This design was run with modified .lib files in place of the original ASAP7 PDK's. Gate delays, capacitances and power were changed (see the excerpt below), so these are not the results of the original ASAP7. The PDK's .lef, .gds and wire RC files are unchanged.

File: config.mk
export PLATFORM = asap7
export DESIGN_NAME = i2s_tx
export DESIGN_NICKNAME = d
export VERILOG_FILES = /design/src/rtl/i2s_tx.sv
export SDC_FILE = /design/constraint.sdc
export NUM_CORES = 1
export LEC_CHECK = 0
export ABC_AREA = 1
export BUFFER_PORTS_ARGS = -buffer_cell BUFx3_ASAP7_75t_R
export CORE_MARGIN = 1.5
export CORE_UTILIZATION = 55
export CORNER = WC
export DETAILED_ROUTE_END_ITERATION = 10
export PLACE_DENSITY = 0.79
export SLEW_MARGIN = 20
export SYNTH_ARGS = -nofsm -noshare
export SYNTH_HDL_FRONTEND = slang
export SYNTH_SLANG_ARGS = --single-unit
export WC_NLDM_LIB_FILES = /design/modified/asap7sc7p5t_AO_RVT_SS_nldm_211120.lib /design/modified/asap7sc7p5t_INVBUF_RVT_SS_nldm_220122.lib /design/modified/asap7sc7p5t_OA_RVT_SS_nldm_211120.lib /design/modified/asap7sc7p5t_SIMPLE_RVT_SS_nldm_211120.lib /design/modified/asap7sc7p5t_SEQ_RVT_SS_nldm_220123.lib
File: constraint.sdc
# times in ps, capacitances in fF
create_clock -name clk -period 1710 [get_ports clk]
set_input_delay 171 -clock clk [delete_from_list [all_inputs] [get_ports clk]]
set_output_delay 171 -clock clk [all_outputs]
set_load 2 [all_outputs]
File: src/rtl/i2s_tx.sv
// I2S stereo transmitter: a one-entry holding register feeds a 64-period frame started by
// sample_clk_en. Each 32-period slot carries a one-bit delay, then the sample MSB first, then zeros.
module i2s_tx #(
    parameter int BCLK_DIV     = 16,
    parameter int SAMPLE_WIDTH = 24
) (
    input  logic                    clk,
    input  logic                    rst,
    input  logic                    sample_clk_en,
    input  logic [SAMPLE_WIDTH-1:0] sample_l,
    input  logic [SAMPLE_WIDTH-1:0] sample_r,
    input  logic                    sample_valid,
    output logic                    sample_ready,
    output logic                    i2s_bclk,
    output logic                    i2s_lrclk,
    output logic                    i2s_sdata,
    output logic                    busy,
    output logic                    underrun,
    output logic                    overrun
);
    localparam int DIV_W = (BCLK_DIV > 1) ? $clog2(BCLK_DIV) : 1;
    localparam int PAD_W = 31 - SAMPLE_WIDTH;
    localparam logic [DIV_W-1:0] DIV_LAST = DIV_W'(BCLK_DIV - 1);

    typedef enum logic {IDLE, RUN} state_t;

    state_t                  state, state_next;
    logic [DIV_W-1:0]        div_cnt;
    logic [5:0]              bit_cnt;
    logic [5:0]              bit_cnt_inc;
    logic [63:0]             shift_q;
    logic                    bclk_q, lrclk_q, sdata_q, busy_q;
    logic                    underrun_q, overrun_q;
    logic                    hold_full;
    logic [SAMPLE_WIDTH-1:0] hold_l, hold_r, last_l, last_r;
    logic [SAMPLE_WIDTH-1:0] src_l, src_r;
    logic [31:0]             word_l, word_r;
    logic                    accept, div_end, bclk_fall, frame_done;
    logic                    start, over_next;

    assign accept      = sample_valid && !hold_full;
    assign div_end     = (state == RUN) && (div_cnt == DIV_LAST);
    assign bclk_fall   = div_end && bclk_q;
    assign frame_done  = bclk_fall && (bit_cnt == 6'd63);
    assign bit_cnt_inc = bit_cnt + 6'd1;

    // An empty holding register at frame start means the previous pair is sent again.
    assign src_l  = hold_full ? hold_l : last_l;
    assign src_r  = hold_full ? hold_r : last_r;
    assign word_l = {{(32-SAMPLE_WIDTH){1'b0}}, src_l} << PAD_W;
    assign word_r = {{(32-SAMPLE_WIDTH){1'b0}}, src_r} << PAD_W;

    always_ff @(posedge clk) begin
        if (rst) begin
            state <= IDLE;
        end else begin
            state <= state_next;
        end
    end

    // A tick landing in the last cycle of a frame chains straight into the next frame.
    always_comb begin
        state_next = state;
        start      = 1'b0;
        over_next  = 1'b0;
        case (state)
            IDLE: begin
                if (sample_clk_en) begin
                    start      = 1'b1;
                    state_next = RUN;
                end
            end
            RUN: begin
                if (frame_done) begin
                    if (sample_clk_en) begin
                        start = 1'b1;
                    end else begin
                        state_next = IDLE;
                    end
                end else if (sample_clk_en) begin
                    over_next = 1'b1;
                end
            end
            default: state_next = IDLE;
        endcase
    end

    always_ff @(posedge clk) begin
        if (rst) begin
            hold_full  <= 1'b0;
            hold_l     <= '0;
            hold_r     <= '0;
            last_l     <= '0;
            last_r     <= '0;
            shift_q    <= '0;
            div_cnt    <= '0;
            bit_cnt    <= '0;
            bclk_q     <= 1'b0;
            lrclk_q    <= 1'b1;
            sdata_q    <= 1'b0;
            busy_q     <= 1'b0;
            underrun_q <= 1'b0;
            overrun_q  <= 1'b0;
        end else begin
            underrun_q <= start && !hold_full;
            overrun_q  <= over_next;

            if (start && hold_full) begin
                hold_full <= 1'b0;
            end else if (accept) begin
                hold_full <= 1'b1;
                hold_l    <= sample_l;
                hold_r    <= sample_r;
            end

            // Shift register holds the frame already advanced past the period-0 bit.
            if (start) begin
                last_l  <= src_l;
                last_r  <= src_r;
                shift_q <= {word_l[30:0], word_r, 1'b0};
                div_cnt <= '0;
                bit_cnt <= '0;
                bclk_q  <= 1'b0;
                lrclk_q <= 1'b0;
                sdata_q <= word_l[31];
                busy_q  <= 1'b1;
            end else if (frame_done) begin
                div_cnt <= '0;
                bit_cnt <= '0;
                bclk_q  <= 1'b0;
                lrclk_q <= 1'b1;
                sdata_q <= 1'b0;
                busy_q  <= 1'b0;
            end else if (state == RUN) begin
                if (div_end) begin
                    div_cnt <= '0;
                    bclk_q  <= !bclk_q;
                    if (bclk_q) begin
                        bit_cnt <= bit_cnt_inc;
                        lrclk_q <= bit_cnt_inc[5];
                        sdata_q <= shift_q[63];
                        shift_q <= {shift_q[62:0], 1'b0};
                    end
                end else begin
                    div_cnt <= div_cnt + DIV_W'(1);
                end
            end
        end
    end

    assign sample_ready = !hold_full;
    assign i2s_bclk     = bclk_q;
    assign i2s_lrclk    = lrclk_q;
    assign i2s_sdata    = sdata_q;
    assign busy         = busy_q;
    assign underrun     = underrun_q;
    assign overrun      = overrun_q;
endmodule

File: asap7_excerpts/config.mk
# Excerpt of asap7/config.mk
# The design's config.mk overrides what is set with ?=.
export DONT_USE_CELLS          = *x1p*_ASAP7* *xp*_ASAP7*
export DONT_USE_CELLS          += SDF* ICG*
export IO_PLACER_H             ?= M4
export IO_PLACER_V             ?= M5
export MIN_ROUTING_LAYER       ?= M2
export MIN_CLK_ROUTING_LAYER   ?= M4
export MAX_ROUTING_LAYER       ?= M7
File: asap7_excerpts/tech.lef
# Excerpt of asap7/lef/asap7_tech_1x_201209.lef
LAYER M1
  TYPE ROUTING ;
  DIRECTION VERTICAL ;
  PITCH 0.036 ;
  WIDTH 0.018 ;
END M1
LAYER M2
  TYPE ROUTING ;
  DIRECTION HORIZONTAL ;
  WIDTH 0.018 ;
  PITCH 0.045 0.036 ;
END M2
LAYER M3
  TYPE ROUTING ;
  DIRECTION VERTICAL ;
  PITCH 0.036 ;
  WIDTH 0.018 ;
END M3
LAYER M4
  TYPE ROUTING ;
  DIRECTION HORIZONTAL ;
  PITCH 0.048 ;
  WIDTH 0.024 ;
END M4
LAYER M5
  TYPE ROUTING ;
  DIRECTION VERTICAL ;
  PITCH 0.048 ;
  WIDTH 0.024 ;
END M5
LAYER M6
  TYPE ROUTING ;
  DIRECTION HORIZONTAL ;
  PITCH 0.064 ;
  WIDTH 0.032 ;
END M6
LAYER M7
  TYPE ROUTING ;
  DIRECTION VERTICAL ;
  PITCH 0.064 ;
  WIDTH 0.032 ;
  TYPE ROUTING ;
  DIRECTION VERTICAL ;
END M7
# Excerpt of asap7/lef/asap7sc7p5t_28_R_1x_220121a.lef
SITE asap7sc7p5t
  CLASS CORE ;
  SIZE 0.054 BY 0.270 ;
END asap7sc7p5t
File: asap7_excerpts/setRC.tcl
# Excerpt of asap7/setRC.tcl
# kohm/um and fF/um, for estimates until the routed wires are extracted.
set_layer_rc -layer M2 -resistance 4.62311E-02 -capacitance 1.84542E-01
set_layer_rc -layer M3 -resistance 3.63251E-02 -capacitance 1.53955E-01
set_layer_rc -layer M4 -resistance 2.03083E-02 -capacitance 1.89434E-01
set_layer_rc -layer M5 -resistance 1.93005E-02 -capacitance 1.71593E-01
set_layer_rc -layer M6 -resistance 1.18619E-02 -capacitance 1.76146E-01
set_layer_rc -layer M7 -resistance 1.25311E-02 -capacitance 1.47030E-01
set_wire_rc -signal -resistance 3.23151E-02 -capacitance 1.73323E-01
set_wire_rc -clock -resistance 5.13971E-02 -capacitance 1.44549E-01
File: asap7_excerpts/modified/cells.lib
/* modified .lib (not the original values) */
/* An excerpt, not the whole library; the values are the modified ones that the flow read. Cells:
   for some kinds of gate, the type with the most instances after synthesis of the first run. It
   also covers part of the worst setup path after layout of the first run. Delay tables are given
   for some arcs of that path, cut to the rows and columns near its slews and loads. Further tables
   are examples, with their first few index points only. All files have the units and conditions of
   the first. Everything else is left out. */
/* /design/modified/asap7sc7p5t_AO_RVT_SS_nldm_211120.lib (modified) */
library (asap7sc7p5t_AO_RVT_SS_nldm_211120) {
  delay_model : table_lookup;
  capacitive_load_unit (1,ff);
  leakage_power_unit : "1pW";
  time_unit : "1ps";
  voltage_unit : "1V";
  nom_voltage : 0.63;
  lu_table_template (delay_template_7x7_x1) {
    variable_1 : input_net_transition;
    variable_2 : total_output_net_capacitance;
  }
  power_lut_template (power_template_7x7_x1) {
    variable_1 : input_transition_time;
    variable_2 : total_output_net_capacitance;
  }
  cell (AO21x2_ASAP7_75t_R) {
    area : 0.10206;
    pin (Y) {
      direction : output;
      function : "(A1 * A2) + (B)";
      timing () {
        related_pin : "A1";
        timing_sense : positive_unate;
        timing_type : combinational;
        cell_fall (delay_template_7x7_x1) {
          index_1 ("80, 160, 320");
          index_2 ("11.52, 23.04");
          values ( \
            "88.5174, 117.29", \
            "104.481, 133.346", \
            "125.982, 155.258" \
          );
        }
      }
    }
    pin (A1) {
      direction : input;
      capacitance : 0.551;
    }
    pin (A2) {
      direction : input;
      capacitance : 0.566764;
    }
    pin (B) {
      direction : input;
      capacitance : 0.567408;
    }
  }
  cell (AOI21x1_ASAP7_75t_R) {
    area : 0.11664;
    leakage_power () {
      value : 1537.45;
    }
    pin (Y) {
      direction : output;
      function : "(!A1 * !B) + (!A2 * !B)";
      internal_power () {
        related_pin : "B";
        when : "(!A1 * !A2)";
        rise_power (power_template_7x7_x1) {
          index_1 ("5, 10");
          index_2 ("0.36, 0.72");
          values ( \
            "0.164535, 0.166549", \
            "0.161699, 0.162768" \
          );
        }
      }
    }
    pin (A1) {
      direction : input;
      capacitance : 1.10151;
    }
    pin (A2) {
      direction : input;
      capacitance : 0.947327;
    }
    pin (B) {
      direction : input;
      capacitance : 1.14099;
    }
  }
}
/* /design/modified/asap7sc7p5t_INVBUF_RVT_SS_nldm_220122.lib (modified) */
library (asap7sc7p5t_INVBUF_RVT_SS_nldm_211120) {
  lu_table_template (delay_template_7x7_x1) {
    variable_1 : input_net_transition;
    variable_2 : total_output_net_capacitance;
  }
  cell (BUFx10_ASAP7_75t_R) {
    area : 0.20412;
    pin (Y) {
      direction : output;
      function : "A";
      timing () {
        related_pin : "A";
        timing_sense : positive_unate;
        timing_type : combinational;
        cell_rise (delay_template_7x7_x1) {
          index_1 ("20, 40, 80");
          index_2 ("11.52, 23.04, 46.08");
          values ( \
            "65.4462, 79.9439, 106.845", \
            "78.0397, 92.3597, 119.212", \
            "98.6809, 113.25, 140.053" \
          );
        }
      }
    }
    pin (A) {
      direction : input;
      capacitance : 1.68534;
    }
  }
  cell (BUFx2_ASAP7_75t_R) {
    area : 0.0729;
    leakage_power () {
      value : 1489.86;
    }
    pin (Y) {
      direction : output;
      function : "A";
    }
    pin (A) {
      direction : input;
      capacitance : 0.75975;
    }
  }
  cell (BUFx3_ASAP7_75t_R) {
    area : 0.08748;
    pin (Y) {
      direction : output;
      function : "A";
      timing () {
        related_pin : "A";
        timing_sense : positive_unate;
        timing_type : combinational;
        cell_fall (delay_template_7x7_x1) {
          index_1 ("40, 80");
          index_2 ("1.44, 2.88, 5.76, 11.52, 23.04, 46.08");
          values ( \
            "63.7074, 69.4937, 79.2554, 96.4495, 128.82, 193.051", \
            "81.9303, 88.2714, 98.4605, 116.039, 148.598, 212.227" \
          );
        }
      }
    }
    pin (A) {
      direction : input;
      capacitance : 0.88156;
    }
  }
  cell (INVx1_ASAP7_75t_R) {
    area : 0.04374;
    leakage_power () {
      value : 381.865;
    }
    pin (Y) {
      direction : output;
      function : "!A";
      timing () {
        related_pin : "A";
        timing_sense : negative_unate;
        timing_type : combinational;
        cell_rise (delay_template_7x7_x1) {
          index_1 ("5, 10");
          index_2 ("0.72, 1.44, 2.88");
          values ( \
            "16.5932, 24.4209, 39.8774", \
            "19.5482, 27.4299, 42.9041" \
          );
        }
      }
    }
    pin (A) {
      direction : input;
      capacitance : 0.682944;
    }
  }
}
/* /design/modified/asap7sc7p5t_OA_RVT_SS_nldm_211120.lib (modified) */
library (asap7sc7p5t_OA_RVT_SS_nldm_211120) {
  lu_table_template (delay_template_7x7_x1) {
    variable_1 : input_net_transition;
    variable_2 : total_output_net_capacitance;
  }
  cell (OA211x2_ASAP7_75t_R) {
    area : 0.11664;
    leakage_power () {
      value : 2289.61;
    }
    pin (Y) {
      direction : output;
      function : "(A1 * B * C) + (A2 * B * C)";
      timing () {
        related_pin : "A1";
        timing_sense : positive_unate;
        timing_type : combinational;
        cell_rise (delay_template_7x7_x1) {
          index_1 ("5, 10, 20");
          index_2 ("1.44, 2.88, 5.76");
          values ( \
            "51.0758, 59.8838, 74.6279", \
            "52.9489, 61.7354, 76.4972", \
            "56.9466, 65.7588, 80.4948" \
          );
        }
      }
    }
    pin (A1) {
      direction : input;
      capacitance : 0.583748;
    }
    pin (A2) {
      direction : input;
      capacitance : 0.62101;
    }
    pin (B) {
      direction : input;
      capacitance : 0.470775;
    }
    pin (C) {
      direction : input;
      capacitance : 0.483951;
    }
  }
}
/* /design/modified/asap7sc7p5t_SIMPLE_RVT_SS_nldm_211120.lib (modified) */
library (asap7sc7p5t_SIMPLE_RVT_SS_nldm_211120) {
  lu_table_template (delay_template_7x7_x1) {
    variable_1 : input_net_transition;
    variable_2 : total_output_net_capacitance;
  }
  power_lut_template (power_template_7x7_x1) {
    variable_1 : input_transition_time;
    variable_2 : total_output_net_capacitance;
  }
  cell (AND3x1_ASAP7_75t_R) {
    area : 0.08748;
    leakage_power () {
      value : 799.134;
    }
    pin (Y) {
      direction : output;
      function : "(A * B * C)";
    }
    pin (A) {
      direction : input;
      capacitance : 0.548668;
    }
    pin (B) {
      direction : input;
      capacitance : 0.511133;
    }
    pin (C) {
      direction : input;
      capacitance : 0.510343;
    }
  }
  cell (AND4x1_ASAP7_75t_R) {
    area : 0.10206;
    pin (Y) {
      direction : output;
      function : "(A * B * C * D)";
      timing () {
        related_pin : "A";
        timing_sense : positive_unate;
        timing_type : combinational;
        cell_fall (delay_template_7x7_x1) {
          index_1 ("20, 40, 80, 160");
          index_2 ("1.44, 2.88, 5.76");
          values ( \
            "37.1813, 46.2199, 63.6604", \
            "44.8413, 54.0769, 71.5577", \
            "54.6246, 64.0269, 81.6953", \
            "66.6485, 76.4782, 94.5117" \
          );
        }
      }
    }
    pin (A) {
      direction : input;
      capacitance : 0.553061;
    }
    pin (B) {
      direction : input;
      capacitance : 0.510941;
    }
    pin (C) {
      direction : input;
      capacitance : 0.507309;
    }
    pin (D) {
      direction : input;
      capacitance : 0.526481;
    }
  }
  cell (NAND2x1_ASAP7_75t_R) {
    area : 0.08748;
    leakage_power () {
      value : 540.547;
    }
    pin (Y) {
      direction : output;
      function : "(!A) + (!B)";
      timing () {
        related_pin : "B";
        timing_sense : negative_unate;
        timing_type : combinational;
        cell_fall (delay_template_7x7_x1) {
          index_1 ("40, 80");
          index_2 ("0.72, 1.44");
          values ( \
            "18.6795, 24.02", \
            "23.9112, 31.237" \
          );
        }
      }
      internal_power () {
        related_pin : "B";
        rise_power (power_template_7x7_x1) {
          index_1 ("5, 10");
          index_2 ("0.72, 1.44");
          values ( \
            "0.145544, 0.150096", \
            "0.139566, 0.145267" \
          );
        }
      }
    }
    pin (A) {
      direction : input;
      capacitance : 1.17462;
    }
    pin (B) {
      direction : input;
      capacitance : 1.17404;
    }
  }
  cell (NOR2x1_ASAP7_75t_R) {
    area : 0.08748;
    leakage_power () {
      value : 865.619;
    }
    pin (Y) {
      direction : output;
      function : "(!A * !B)";
    }
    pin (A) {
      direction : input;
      capacitance : 1.21286;
    }
    pin (B) {
      direction : input;
      capacitance : 1.23279;
    }
  }
  cell (NOR2x2_ASAP7_75t_R) {
    area : 0.1458;
    pin (Y) {
      direction : output;
      function : "(!A * !B)";
      timing () {
        related_pin : "A";
        timing_sense : negative_unate;
        timing_type : combinational;
        cell_fall (delay_template_7x7_x1) {
          index_1 ("80, 160, 320");
          index_2 ("1.44, 2.88");
          values ( \
            "41.7229, 49.9111", \
            "57.9959, 69.1059", \
            "81.9002, 97.1008" \
          );
        }
      }
    }
    pin (A) {
      direction : input;
      capacitance : 2.33507;
    }
    pin (B) {
      direction : input;
      capacitance : 2.48611;
    }
  }
  cell (OR3x1_ASAP7_75t_R) {
    area : 0.08748;
    leakage_power () {
      value : 901.305;
    }
    pin (Y) {
      direction : output;
      function : "(A) + (B) + (C)";
      timing () {
        related_pin : "A";
        timing_sense : positive_unate;
        timing_type : combinational;
        cell_rise (delay_template_7x7_x1) {
          index_1 ("5, 10, 20");
          index_2 ("0.72, 1.44");
          values ( \
            "24.8335, 31.1247", \
            "27.0848, 33.407", \
            "31.5746, 37.8632" \
          );
        }
      }
    }
    pin (A) {
      direction : input;
      capacitance : 0.713933;
    }
    pin (B) {
      direction : input;
      capacitance : 0.664174;
    }
    pin (C) {
      direction : input;
      capacitance : 0.664851;
    }
  }
  cell (XOR2x2_ASAP7_75t_R) {
    area : 0.16038;
    leakage_power () {
      value : 1744.51;
    }
    pin (Y) {
      direction : output;
      function : "(A * !B) + (!A * B)";
      timing () {
        related_pin : "A";
        timing_sense : positive_unate;
        timing_type : combinational;
        when : "!B";
        cell_rise (delay_template_7x7_x1) {
          index_1 ("5, 10");
          index_2 ("1.44, 2.88, 5.76");
          values ( \
            "31.1007, 36.8492, 46.7538", \
            "32.4721, 38.2083, 48.1059" \
          );
        }
      }
    }
    pin (A) {
      direction : input;
      capacitance : 0.872673;
    }
    pin (B) {
      direction : input;
      capacitance : 0.928191;
    }
  }
}
/* /design/modified/asap7sc7p5t_SEQ_RVT_SS_nldm_220123.lib (modified) */
library (asap7sc7p5t_SEQ_RVT_SS_nldm_220123) {
  lu_table_template (delay_template_7x7) {
    variable_1 : input_net_transition;
    variable_2 : total_output_net_capacitance;
  }
  power_lut_template (passive_power_template_7x1) {
    variable_1 : input_transition_time;
  }
  cell (DFFHQNx1_ASAP7_75t_R) {
    area : 0.2916;
    leakage_power () {
      value : 2235.25;
    }
    pin (QN) {
      direction : output;
      function : "IQN";
      timing () {
        related_pin : "CLK";
        timing_sense : non_unate;
        timing_type : rising_edge;
        cell_rise (delay_template_7x7) {
          index_1 ("20, 40, 80");
          index_2 ("5.76, 11.52");
          values ( \
            "152.646, 202.798", \
            "161.614, 211.773", \
            "175.296, 225.443" \
          );
        }
      }
    }
    pin (CLK) {
      direction : input;
      capacitance : 0.656558;
      internal_power () {
        when : "(!D * !QN)";
        fall_power (passive_power_template_7x1) {
          index_1 ("5, 10");
          values ( \
            "0.428737, 0.426739" \
          );
        }
      }
    }
    pin (D) {
      direction : input;
      capacitance : 0.771347;
    }
    ff (IQN,IQNN) {
      clocked_on : "CLK";
      next_state : "!D";
    }
  }
}
Results with the modified .lib:
# The excerpt's cells in the synthesized netlist of the first run

Cells by type:

| library cell                  | count | area (um^2) |
|---|---|---|
| DFFHQNx1                      | 170   | 49.572 |
| NAND2x1                       | 159   | 13.909 |
| AOI21x1                       | 151   | 17.613 |
| INVx1                         | 113   | 4.943 |
| BUFx2                         | 63    | 4.593 |
| NOR2x1                        | 57    | 4.986 |
| AND3x1                        | 54    | 4.724 |
| OA211x2                       | 48    | 5.599 |
| BUFx3                         | 11    | 0.962 |
| OR3x1                         | 9     | 0.787 |
| AND4x1                        | 8     | 0.816 |
| NOR2x2                        | 4     | 0.583 |
| XOR2x2                        | 3     | 0.481 |
| types not in the excerpt (13) | 134   | 13.005 |
| all cells                     | 984   | 122.574 |

# Cell delays on the worst setup path of the routed design of the first run

Loads are pin plus wire capacitance. Wire resistance can move a delay away from a plain table lookup.

Path kind: reg2reg
Launch clock arrival: 279.3 ps

Arc by arc:

| library cell | pins      | edge in and out | wire delay to the input (ps) | input transition (ps) | fanout | load capacitance (fF) | cell delay (ps) | output arrival (ps) |
|---|---|---|---|---|---|---|---|---|
| DFFHQNx1     | CLK to QN | rise to rise    | 0.0                          | 56.9                  | 6      | 7.54                  | 182.6           | 461.9 |
| NOR2x2       | A to Y    | rise to fall    | 0.7                          | 165.4                 | 4      | 2.58                  | 67.7            | 530.3 |
| AND4x1       | A to Y    | fall to fall    | 0.2                          | 67.3                  | 5      | 4.99                  | 73.5            | 603.9 |
| BUFx3        | A to Y    | fall to fall    | 0.3                          | 71.8                  | 6      | 4.95                  | 91.3            | 695.5 |
| BUFx3        | A to Y    | fall to fall    | 0.7                          | 45.9                  | 20     | 14.29                 | 104.3           | 800.6 |
| AO21x2       | A1 to Y   | fall to fall    | 1.6                          | 101.1                 | 25     | 20.87                 | 111.8           | 914.0 |
| AOI21x1      | A2 to Y   | fall to rise    | 1.1                          | 126.5                 | 9      | 11.90                 | 116.7           | 1031.9 |
| BUFx6f       | A to Y    | rise to rise    | 1.5                          | 196.9                 | 7      | 10.23                 | 117.9           | 1151.4 |
| BUFx10       | A to Y    | rise to rise    | 0.8                          | 63.3                  | 13     | 19.02                 | 96.9            | 1249.1 |
| BUFx6f       | A to Y    | rise to rise    | 6.1                          | 71.3                  | 11     | 14.84                 | 91.6            | 1346.8 |
| NAND2x1      | B to Y    | rise to fall    | 3.9                          | 77.5                  | 1      | 1.02                  | 26.6            | 1377.2 |
| AOI21x1      | A2 to Y   | fall to rise    | 0.1                          | 30.3                  | 1      | 1.23                  | 24.6            | 1401.9 |

Data arrival time: 1402.1 ps
Required time: 1947.1 ps
Setup slack: 545.0 ps

Results with the modified .lib:
==> run metrics, run 1 <==
run status finished, final reports clean; worst-case clock skew approximately 19 ps; Relative slew margins 2.93%; residual DRC count 0; worst-skew pair later-pin latency around 280 ps; peak supply drop 0.706 mV; clk slew on worst S/H paths ~57 ps; Initial Utilization a little under three fifths; register area share after synthesis about two fifths; worst hold path type primary input to register; Area growth, synth to finish 14.6%; CP Launch Type register; post-CTS sizing 0; syn_area_per_cell 0.125 sq um; Synth area leaders DFFHQNx1, AOI21x1, NAND2x1; Detail Placement HPWL roughly 1300 um; Post-Route WL 2140 um; Final Instance Area roughly 140 sq um; IO Port Bufs 58; CTS Buf Count 17; die width roughly 18 um; clk root buf BUFx4; period utilization 68.1%; Cell Area, Synth around 120 sq um; Final Hold Vio Count 0; number of buffers added for setup after CTS 0; core area approximately 220 sq um; share of cells above drive strength 1 25.6%; DR pass1 iterations 4; Total GRT Usage about 7.9%; Worst EP arrival about 1400 ps; DP Area ~130 sq um; NumNets Final approximately 1.2k; CTS H-tree depth 4; first-pass GRT wire length 3460 um; total gr overflow 0; P per Cell Area approximately 1700 nW/um^2; vias in the first global route about 7.7k; leakage power around 1300 nW; cell count after synthesis 984; Seq cells post-synth 170; Max Clk Rate 0.858 GHz; Die ar. between 300 and 400 sq um; die height about 18 um; Worst Setup Path Type register to register; Iter 0 DRT Violations 192; unrepaired setup endpoints after global routing false; largest net degree at the start of global routing 74; CTS tree built; FP Rows 54; Hold Slack between 20 and 30 ps; # diodes 0; Final min period between 1000 and 1500 ps; yosys warns 1; Synth top area share roughly 40%; crit end category register; Detail Route Antenna Nets 0; Slew Limit Fails 0; Setup violations, final 0; Post-Route Setup TNS 0 ps; Overall Power 0.238 mW; max cap viols 0; DR vias/cell roughly 6.8; Yosys cell types 26; clock sinks 170; syn_nets around 1.0k; maximum fanout along the worst path 25; Synth area leader DFFHQNx1; Wirelength per Cell ~1.7 um; CTS Buffer Depth 2; Final Wtd Congestion about 0.53; io pins a little under 60; Least-Margin Pin Slew just over 300 ps; vias about 8.4k; Req. time, crit path between 1500 and 2000 ps
## per-layer routing
metal / routed length, um / track usage (%) / up-vias
M1: - / - / 3470
M2: 865 / 18.4 / 4524
M3: 1070 / 15.9 / 307
M4: 133 / 2.14 / 59
M5: 69 / 2.08 / 0
M6: 0 / 0 / 0
M7: 0 / 0 / -
## cell usage in the layout, fill, tap and decap left out, drive strengths merged, types with 2 or more instances in the layout
cell and count:
AOI21 151, DFFHQN 170, NOR2 61, AND2 2, OA211 48, AND4 9
AOI22 2, INV 127, AND3 54, OR3 9, XOR2 3, BUF 207
OA21 4, NAND2 159, AO21 112
## registers in the layout (all words and copies together) (netlist names)
register,count
shift_q,56
i2s_sdata,1
busy,1
last_l,24
div_cnt,4
hold_full,1
overrun,1
hold_l,24
hold_r,24
bit_cnt,6
underrun,1
state,1
last_r,24
i2s_lrclk,1
i2s_bclk,1
## cells by family after synthesis
group | synth area share (%)
xor gates and xnor gates | 0.393
buffers and inverters | 9.83
and+or+nand+nor | 21.6
AOI/OAI and AO/OA | 27.7
DFF | 40.4
## critical path, stage by stage, from the launching register on
cell and delay [ps]:
DFFHQNx1 183, NOR2x2 68, AND4x1 74, BUFx3 91
BUFx3 104, AO21x2 112, AOI21x1 117, BUFx6f 118
BUFx10 97, BUFx6f 92, NAND2x1 27, AOI21x1 25
## area by class of cell
type | count | area, sq um
sequential | 170 | 49.6
multi-input combinational | 618 | 61.0
fill | 1093 | 76.9
clock inverter | 14 | 1.34
inverter | 114 | 5.04
tap | 108 | 3.15
timing repair buffer | 189 | 16.5
clock buffer | 18 | 3.81
## cell usage after synthesis
| cell | instances |
|---|---|
| DFFHQNx1 | 170 |
| AND3x1 | 54 |
| AND2x2 | 2 |
| XOR2x2 | 3 |
| NAND3x2 | 1 |
| INVx1 | 113 |
| NOR2x1 | 57 |
| BUFx6f | 4 |
| NAND2x1 | 159 |
| OR3x1 | 9 |
| AOI211x1 | 1 |
| OAI21x1 | 1 |
| NOR2x2 | 4 |
| BUFx2 | 63 |
| OA211x2 | 48 |
| AOI22x1 | 2 |
| BUFx3 | 11 |
| AO21x1 | 112 |
| AND4x2 | 1 |
| OR2x2 | 1 |
| BUFx4f | 1 |
| AND4x1 | 8 |
| AOI21x1 | 151 |
| INVx2 | 1 |
| OA21x2 | 4 |
| BUFx12f | 3 |
## timing repair
item | CTS | global route
hold buffers | 61 | 39
setup endpoints to repair | 0 | 0
endpoints found under the hold margin | 106 | 39
## stage by stage
stage	setup WS, ps	std cells	util (%)
global placement	580	1083	57.8
floorplan	1009	984	-
detailed placement	603	1094	58.5
global route	511	1231	64.6
CTS	580	1187	62.9
finish	545	1231	64.6
## path summary, 6_finish.rpt
kind | start | to | slack [ps] | cells after the start
worst max-delay path | state$_SDFF_PP0_ | shift_q[53]$_SDFFE_PP0P_ | 545 | 11
worst min-delay path | sample_clk_en | last_l[5]$_SDFFE_PP0P_ | 26 | 3
worst max register to register | state$_SDFF_PP0_ | shift_q[53]$_SDFFE_PP0P_ | 545 | 11
worst min register to register | shift_q[35]$_SDFFE_PP0P_ | shift_q[36]$_SDFFE_PP0P_ | 120 | 2
## power by group
part	switching [mW]	internal, mW	total (mW)
clock network	0.0478	0.0608	0.109
registers	0.00347	0.0921	0.0959
logic	0.0174	0.0156	0.0338
Note: power is estimated with default switching activity, not from simulation.
==> run 2: changes to the inputs <==
--- a/config.mk
+++ b/config.mk
@@ -11,7 +11,7 @@
 export CORE_UTILIZATION = 55
 export CORNER = WC
 export DETAILED_ROUTE_END_ITERATION = 10
-export PLACE_DENSITY = 0.79
+export PLACE_DENSITY = 0.82
 export SLEW_MARGIN = 20
 export SYNTH_ARGS = -nofsm -noshare
 export SYNTH_HDL_FRONTEND = slang
==> constraint.sdc (replaced) <==
# times in ps, capacitances in fF
create_clock -name clk -period 970 [get_ports clk]
set_input_delay 97 -clock clk [delete_from_list [all_inputs] [get_ports clk]]
set_output_delay 97 -clock clk [all_outputs]
set_load 2 [all_outputs]
Results with the modified .lib:
==> run metrics, run 2 (synthesis gave the netlist of run 1 again) <==
Total GRT Usage about 8.4%; Area growth, synth to finish 17.0%; CTS Buffer Depth 2; FP Rows 54; max cap viols 0; run status finished, final reports clean; M4 WL post-DR approximately 140 um; Detail Route Antenna Nets 0; final core occ between 60% and 70%; die height 17.9 um; first-pass GRT wire length about 3700 um; P per Cell Area about 3000 nW/um^2; worst hold path type primary input to register; maximum fanout along the worst path 46; wire length on M2 around 900 um; Final Wtd Congestion 0.541; max layer used M5; die width ~18 um; NumNets Final between 1k and 1.5k; period utilization between 80% and 90%; clk slew on worst S/H paths around 57 ps; crit end category primary output; Wirelength per Cell 1.70 um; clock sinks 170; vias in the first global route between 8k and 9k; leakage power about 1300 nW; Req. time, crit path ~870 ps; CTS Buf Count 17; io pins approximately 60; Die ar. around 320 sq um; Slew Limit Fails 0; Initial Utilization 56.4%; Least-Margin Pin Slew 250 ps; Relative slew margins between 20% and 30%; Final Hold Vio Count 0; most frequent cells in the layout DFFHQNx1, NAND2x1, BUFx2; Fillers around 1.0k; IO Port Bufs 58; residual DRC count 0; total gr overflow 0; commonest non-fill, non-tap cell in the layout DFFHQNx1; worst-skew pair later-pin latency roughly 290 ps; # diodes 0; core area 217 sq um; CTS tree built; routed wl M3 about 1100 um; largest net degree at the start of global routing 64; Biggest register shift_q; unrepaired setup endpoints after global routing false; share of cells above drive strength 1 28.6%; Post-Route WL about 2200 um; Final min period 843 ps; Max Clk Rate between 1 and 1.5 GHz; CTS H-tree depth 4; DR vias/cell between 6 and 7; worst-case clock skew between 20 and 30 ps; clk root buf BUFx4; Post-Route Setup TNS 0 ps; Iter 0 DRT Violations ~230; Setup violations, final 0; peak supply drop 1.33 mV; CP Launch Type register; Detail Placement HPWL approximately 1300 um; Worst EP arrival approximately 750 ps; Worst Setup Path Type register to primary output; vias approximately 8.7k; DR pass1 iterations 3; max reg flops 56
-- run 2: changes by cell type in the layout (fill, tap and decap cells not counted), sizes merged --
cell / delta
BUF: +48
CKINVDC: -1
INV: +1
-- run 2: layout make-up --
cell class	count	area, sq um	share of cell area (%)
Clock buffer	18	3.81	2.65
Tap cell	108	3.15	2.20
Timing Repair Buffer	237	19.7	13.7
Inverter	114	5.03	3.51
Clock inverter	14	1.12	0.783
Sequential cell	170	49.6	34.6
Multi-Input combinational cell	618	61.0	42.5
-- run 2: where the power goes --
| part | switching [mW] | internal (mW) | total, mW |
|---|---|---|---|
| registers | 0.00576 | 0.162 | 0.168 |
| logic | 0.0325 | 0.0308 | 0.0643 |
| clock network | 0.0839 | 0.107 | 0.191 |
-- run 2: routing by layer --
layer  up-vias  global-route usage (%)
M3         368                    17.1
M2        4715                    19.3
M5           0                    2.29
M1        3566                       -
M7           -                       0
M6           0                       0
M4          46                    1.86
-- run 2: critical path, cell delays in order (launching register included) --
cell      delay (ps)
DFFHQNx3         195
BUFx6f           138
BUFx3            114
-- run 2: final timing paths --
| path | from | to | slack, ps | cells after the start |
|---|---|---|---|---|
| worst max-delay path | hold_full$_SDFFE_PP0P_ | sample_ready | 127 | 2 |
| worst min-delay path | sample_clk_en | state$_SDFF_PP0_ | 25 | 4 |
| worst max register to register | bit_cnt[0]$_SDFFE_PP0P_ | last_r[4]$_SDFFE_PP0P_ | 175 | 7 |
| worst min register to register | shift_q[8]$_SDFFE_PP0P_ | shift_q[9]$_SDFFE_PP0P_ | 119 | 3 |
-- run 2: metrics by stage --
step | setup slack [ps] | power (mW) | cells | hold WS, ps | area, sq um
after floorplan | 269 | 0.217 | 984 | 110 | 123
after global placement | 219 | 0.223 | 1083 | 121 | 126
after detailed placement | 195 | 0.224 | 1086 | 122 | 126
after CTS | 120 | 0.423 | 1274 | 18.3 | 143
after global routing | 102 | 0.434 | 1279 | 14.2 | 143
final | 127 | 0.424 | 1279 | 25.1 | 143
-- run 2: repair_timing --
action                                 4_1_cts  5_1_grt
hold buffers                               156        0
setup buffers                                0        0
endpoints found under the hold margin      125        0
==> run 3: changes to the inputs <==
--- a/config.mk
+++ b/config.mk
@@ -8,10 +8,10 @@
 export ABC_AREA = 1
 export BUFFER_PORTS_ARGS = -buffer_cell BUFx3_ASAP7_75t_R
 export CORE_MARGIN = 1.5
-export CORE_UTILIZATION = 55
+export CORE_UTILIZATION = 28
 export CORNER = WC
 export DETAILED_ROUTE_END_ITERATION = 10
-export PLACE_DENSITY = 0.82
+export PLACE_DENSITY = 0.51
 export SLEW_MARGIN = 20
 export SYNTH_ARGS = -nofsm -noshare
 export SYNTH_HDL_FRONTEND = slang
Results with the modified .lib:
==> run metrics, run 3 (synthesis gave the netlist of run 1 again) <==
run status finished, final reports clean; Relative slew margins 10.9%; Final Wtd Congestion 0.522; Area growth, synth to finish 20.9%; wire length on M2 around 1100 um; Post-Route Setup TNS 0 ps; max reg flops 56; Final min period between 800 and 900 ps; CP Launch Type register; CTS tree built; max cap viols 0; post-placement cell count between 1k and 1.5k; Slew Limit Fails 0; die height roughly 24 um; CTS H-tree depth 4; Fillers roughly 2.1k; critical path cell sequence BUFx10 -> BUFx3; Initial Utilization 28.2%; worst-case clock skew 27.7 ps; Max Clk Rate approximately 1.2 GHz; IO Port Bufs 58; Setup violations, final 0; io pins around 60; vias slightly below 9k; Worst Setup Path Type register to primary output; DR vias/cell 6.46; Detail Placement HPWL about 1400 um; unrepaired setup endpoints after global routing false; total gr overflow 0; Biggest register shift_q; Post-Route WL between 2000 and 2500 um; crit end category primary output; period utilization approximately nine tenths; Iter 0 DRT Violations around 180; Final Instance Area ~150 sq um; maximum fanout along the worst path 48; final non-filler cell total 1339; Max stage delay cell, worst path DFFHQNx3; Hold Slack a little under 20 ps; clock sinks 170; first-pass GRT wire length around 3900 um; M4 WL post-DR roughly 120 um; Total GRT Usage 5.26%; share of cells above drive strength 1 between 20% and 30%; P per Cell Area approximately 2900 nW/um^2; number of buffers added for setup after CTS 0; die width around 24 um; Die ar. about 570 sq um; Worst EP arrival between 700 and 800 ps; commonest non-fill, non-tap cell in the layout DFFHQNx1; residual DRC count 0; largest net degree at the start of global routing 97; CTS Buffer Depth 2; leakage power between 1000 and 1500 nW; routed wl M3 1120 um; clk slew on worst S/H paths about 64 ps; # diodes 0; Req. time, crit path a little under 900 ps; NumNets Final between 1k and 1.5k; CTS Buf Count 17; DP Area between 100 and 150 sq um; worst hold path type primary input to register; Final Hold Vio Count 0; Least-Margin Pin Slew 285 ps; most frequent cells in the layout DFFHQNx1, BUFx2, NAND2x1; DR pass1 iterations 4; hold path depth 5; Wirelength per Cell ~1.8 um; Detail Route Antenna Nets 0; worst-skew pair later-pin latency roughly 300 ps; peak supply drop 1.68 mV; clk root buf BUFx4; max incr delay on CP 190 ps; worst reg2reg path depth 7; FP Rows 77; vias in the first global route between 8k and 9k; core area around 430 sq um
## run 3: report_power, final
part / total [mW] / internal, mW / switching, mW
sequential: 0.168 / 0.162 / 0.00560
combinational: 0.0662 / 0.0322 / 0.0331
clock: 0.202 / 0.103 / 0.0984
total: 0.436 / 0.298 / 0.137
## run 3: stage by stage
| step | power [mW] | setup slack (ps) | util [%] |
|---|---|---|---|
| floorplan | 0.217 | 269 | - |
| detailed placement | 0.225 | 171 | 29.5 |
| global route | 0.450 | 100 | 34.1 |
| global placement | 0.225 | 171 | 29.4 |
| CTS | 0.438 | 0.0117 | 33.7 |
| finish | 0.436 | 114 | 34.1 |
## run 3: final timing paths
kind / from / to / slack [ps]
hold reg to reg: shift_q[38]$_SDFFE_PP0P_ / shift_q[39]$_SDFFE_PP0P_ / 119
hold / removal: sample_clk_en / div_cnt[0]$_SDFFE_PP0P_ / 20
setup reg to reg: state$_SDFF_PP0_ / shift_q[56]$_SDFFE_PP0P_ / 120
setup / recovery: hold_full$_SDFFE_PP0P_ / sample_ready / 114
## run 3: cell type report
class / instances / area [sq um] / share of cell area [%]
repair buffers: 251 / 21.2 / 14.3
clock inverters: 15 / 3.54 / 2.39
clock buffers: 17 / 3.37 / 2.27
well taps: 154 / 4.49 / 3.03
inverters: 114 / 5.03 / 3.40
multi-input cells: 618 / 61.0 / 41.2
flip-flops and latches: 170 / 49.6 / 33.5
## run 3: routing by layer
metal	share of wire, %	global-route usage, %	vias up
M3	46	10.0	213
M1	-	-	3594
M4	4.9	1.72	36
M7	0	0	-
M2	47	12.8	4808
M6	0	0	0
M5	1.8	1.15	0
## run 3: worst max-delay path: cells and delay by family (launching register included)
kind                   cells  cell delay (ps)
buffers and inverters      2              245
DFF                        1              190
## run 3: timing repair
action	CTS	global route
hold endpoints to repair	135	16
hold buffers	154	13
endpoints found under the setup margin	1	0
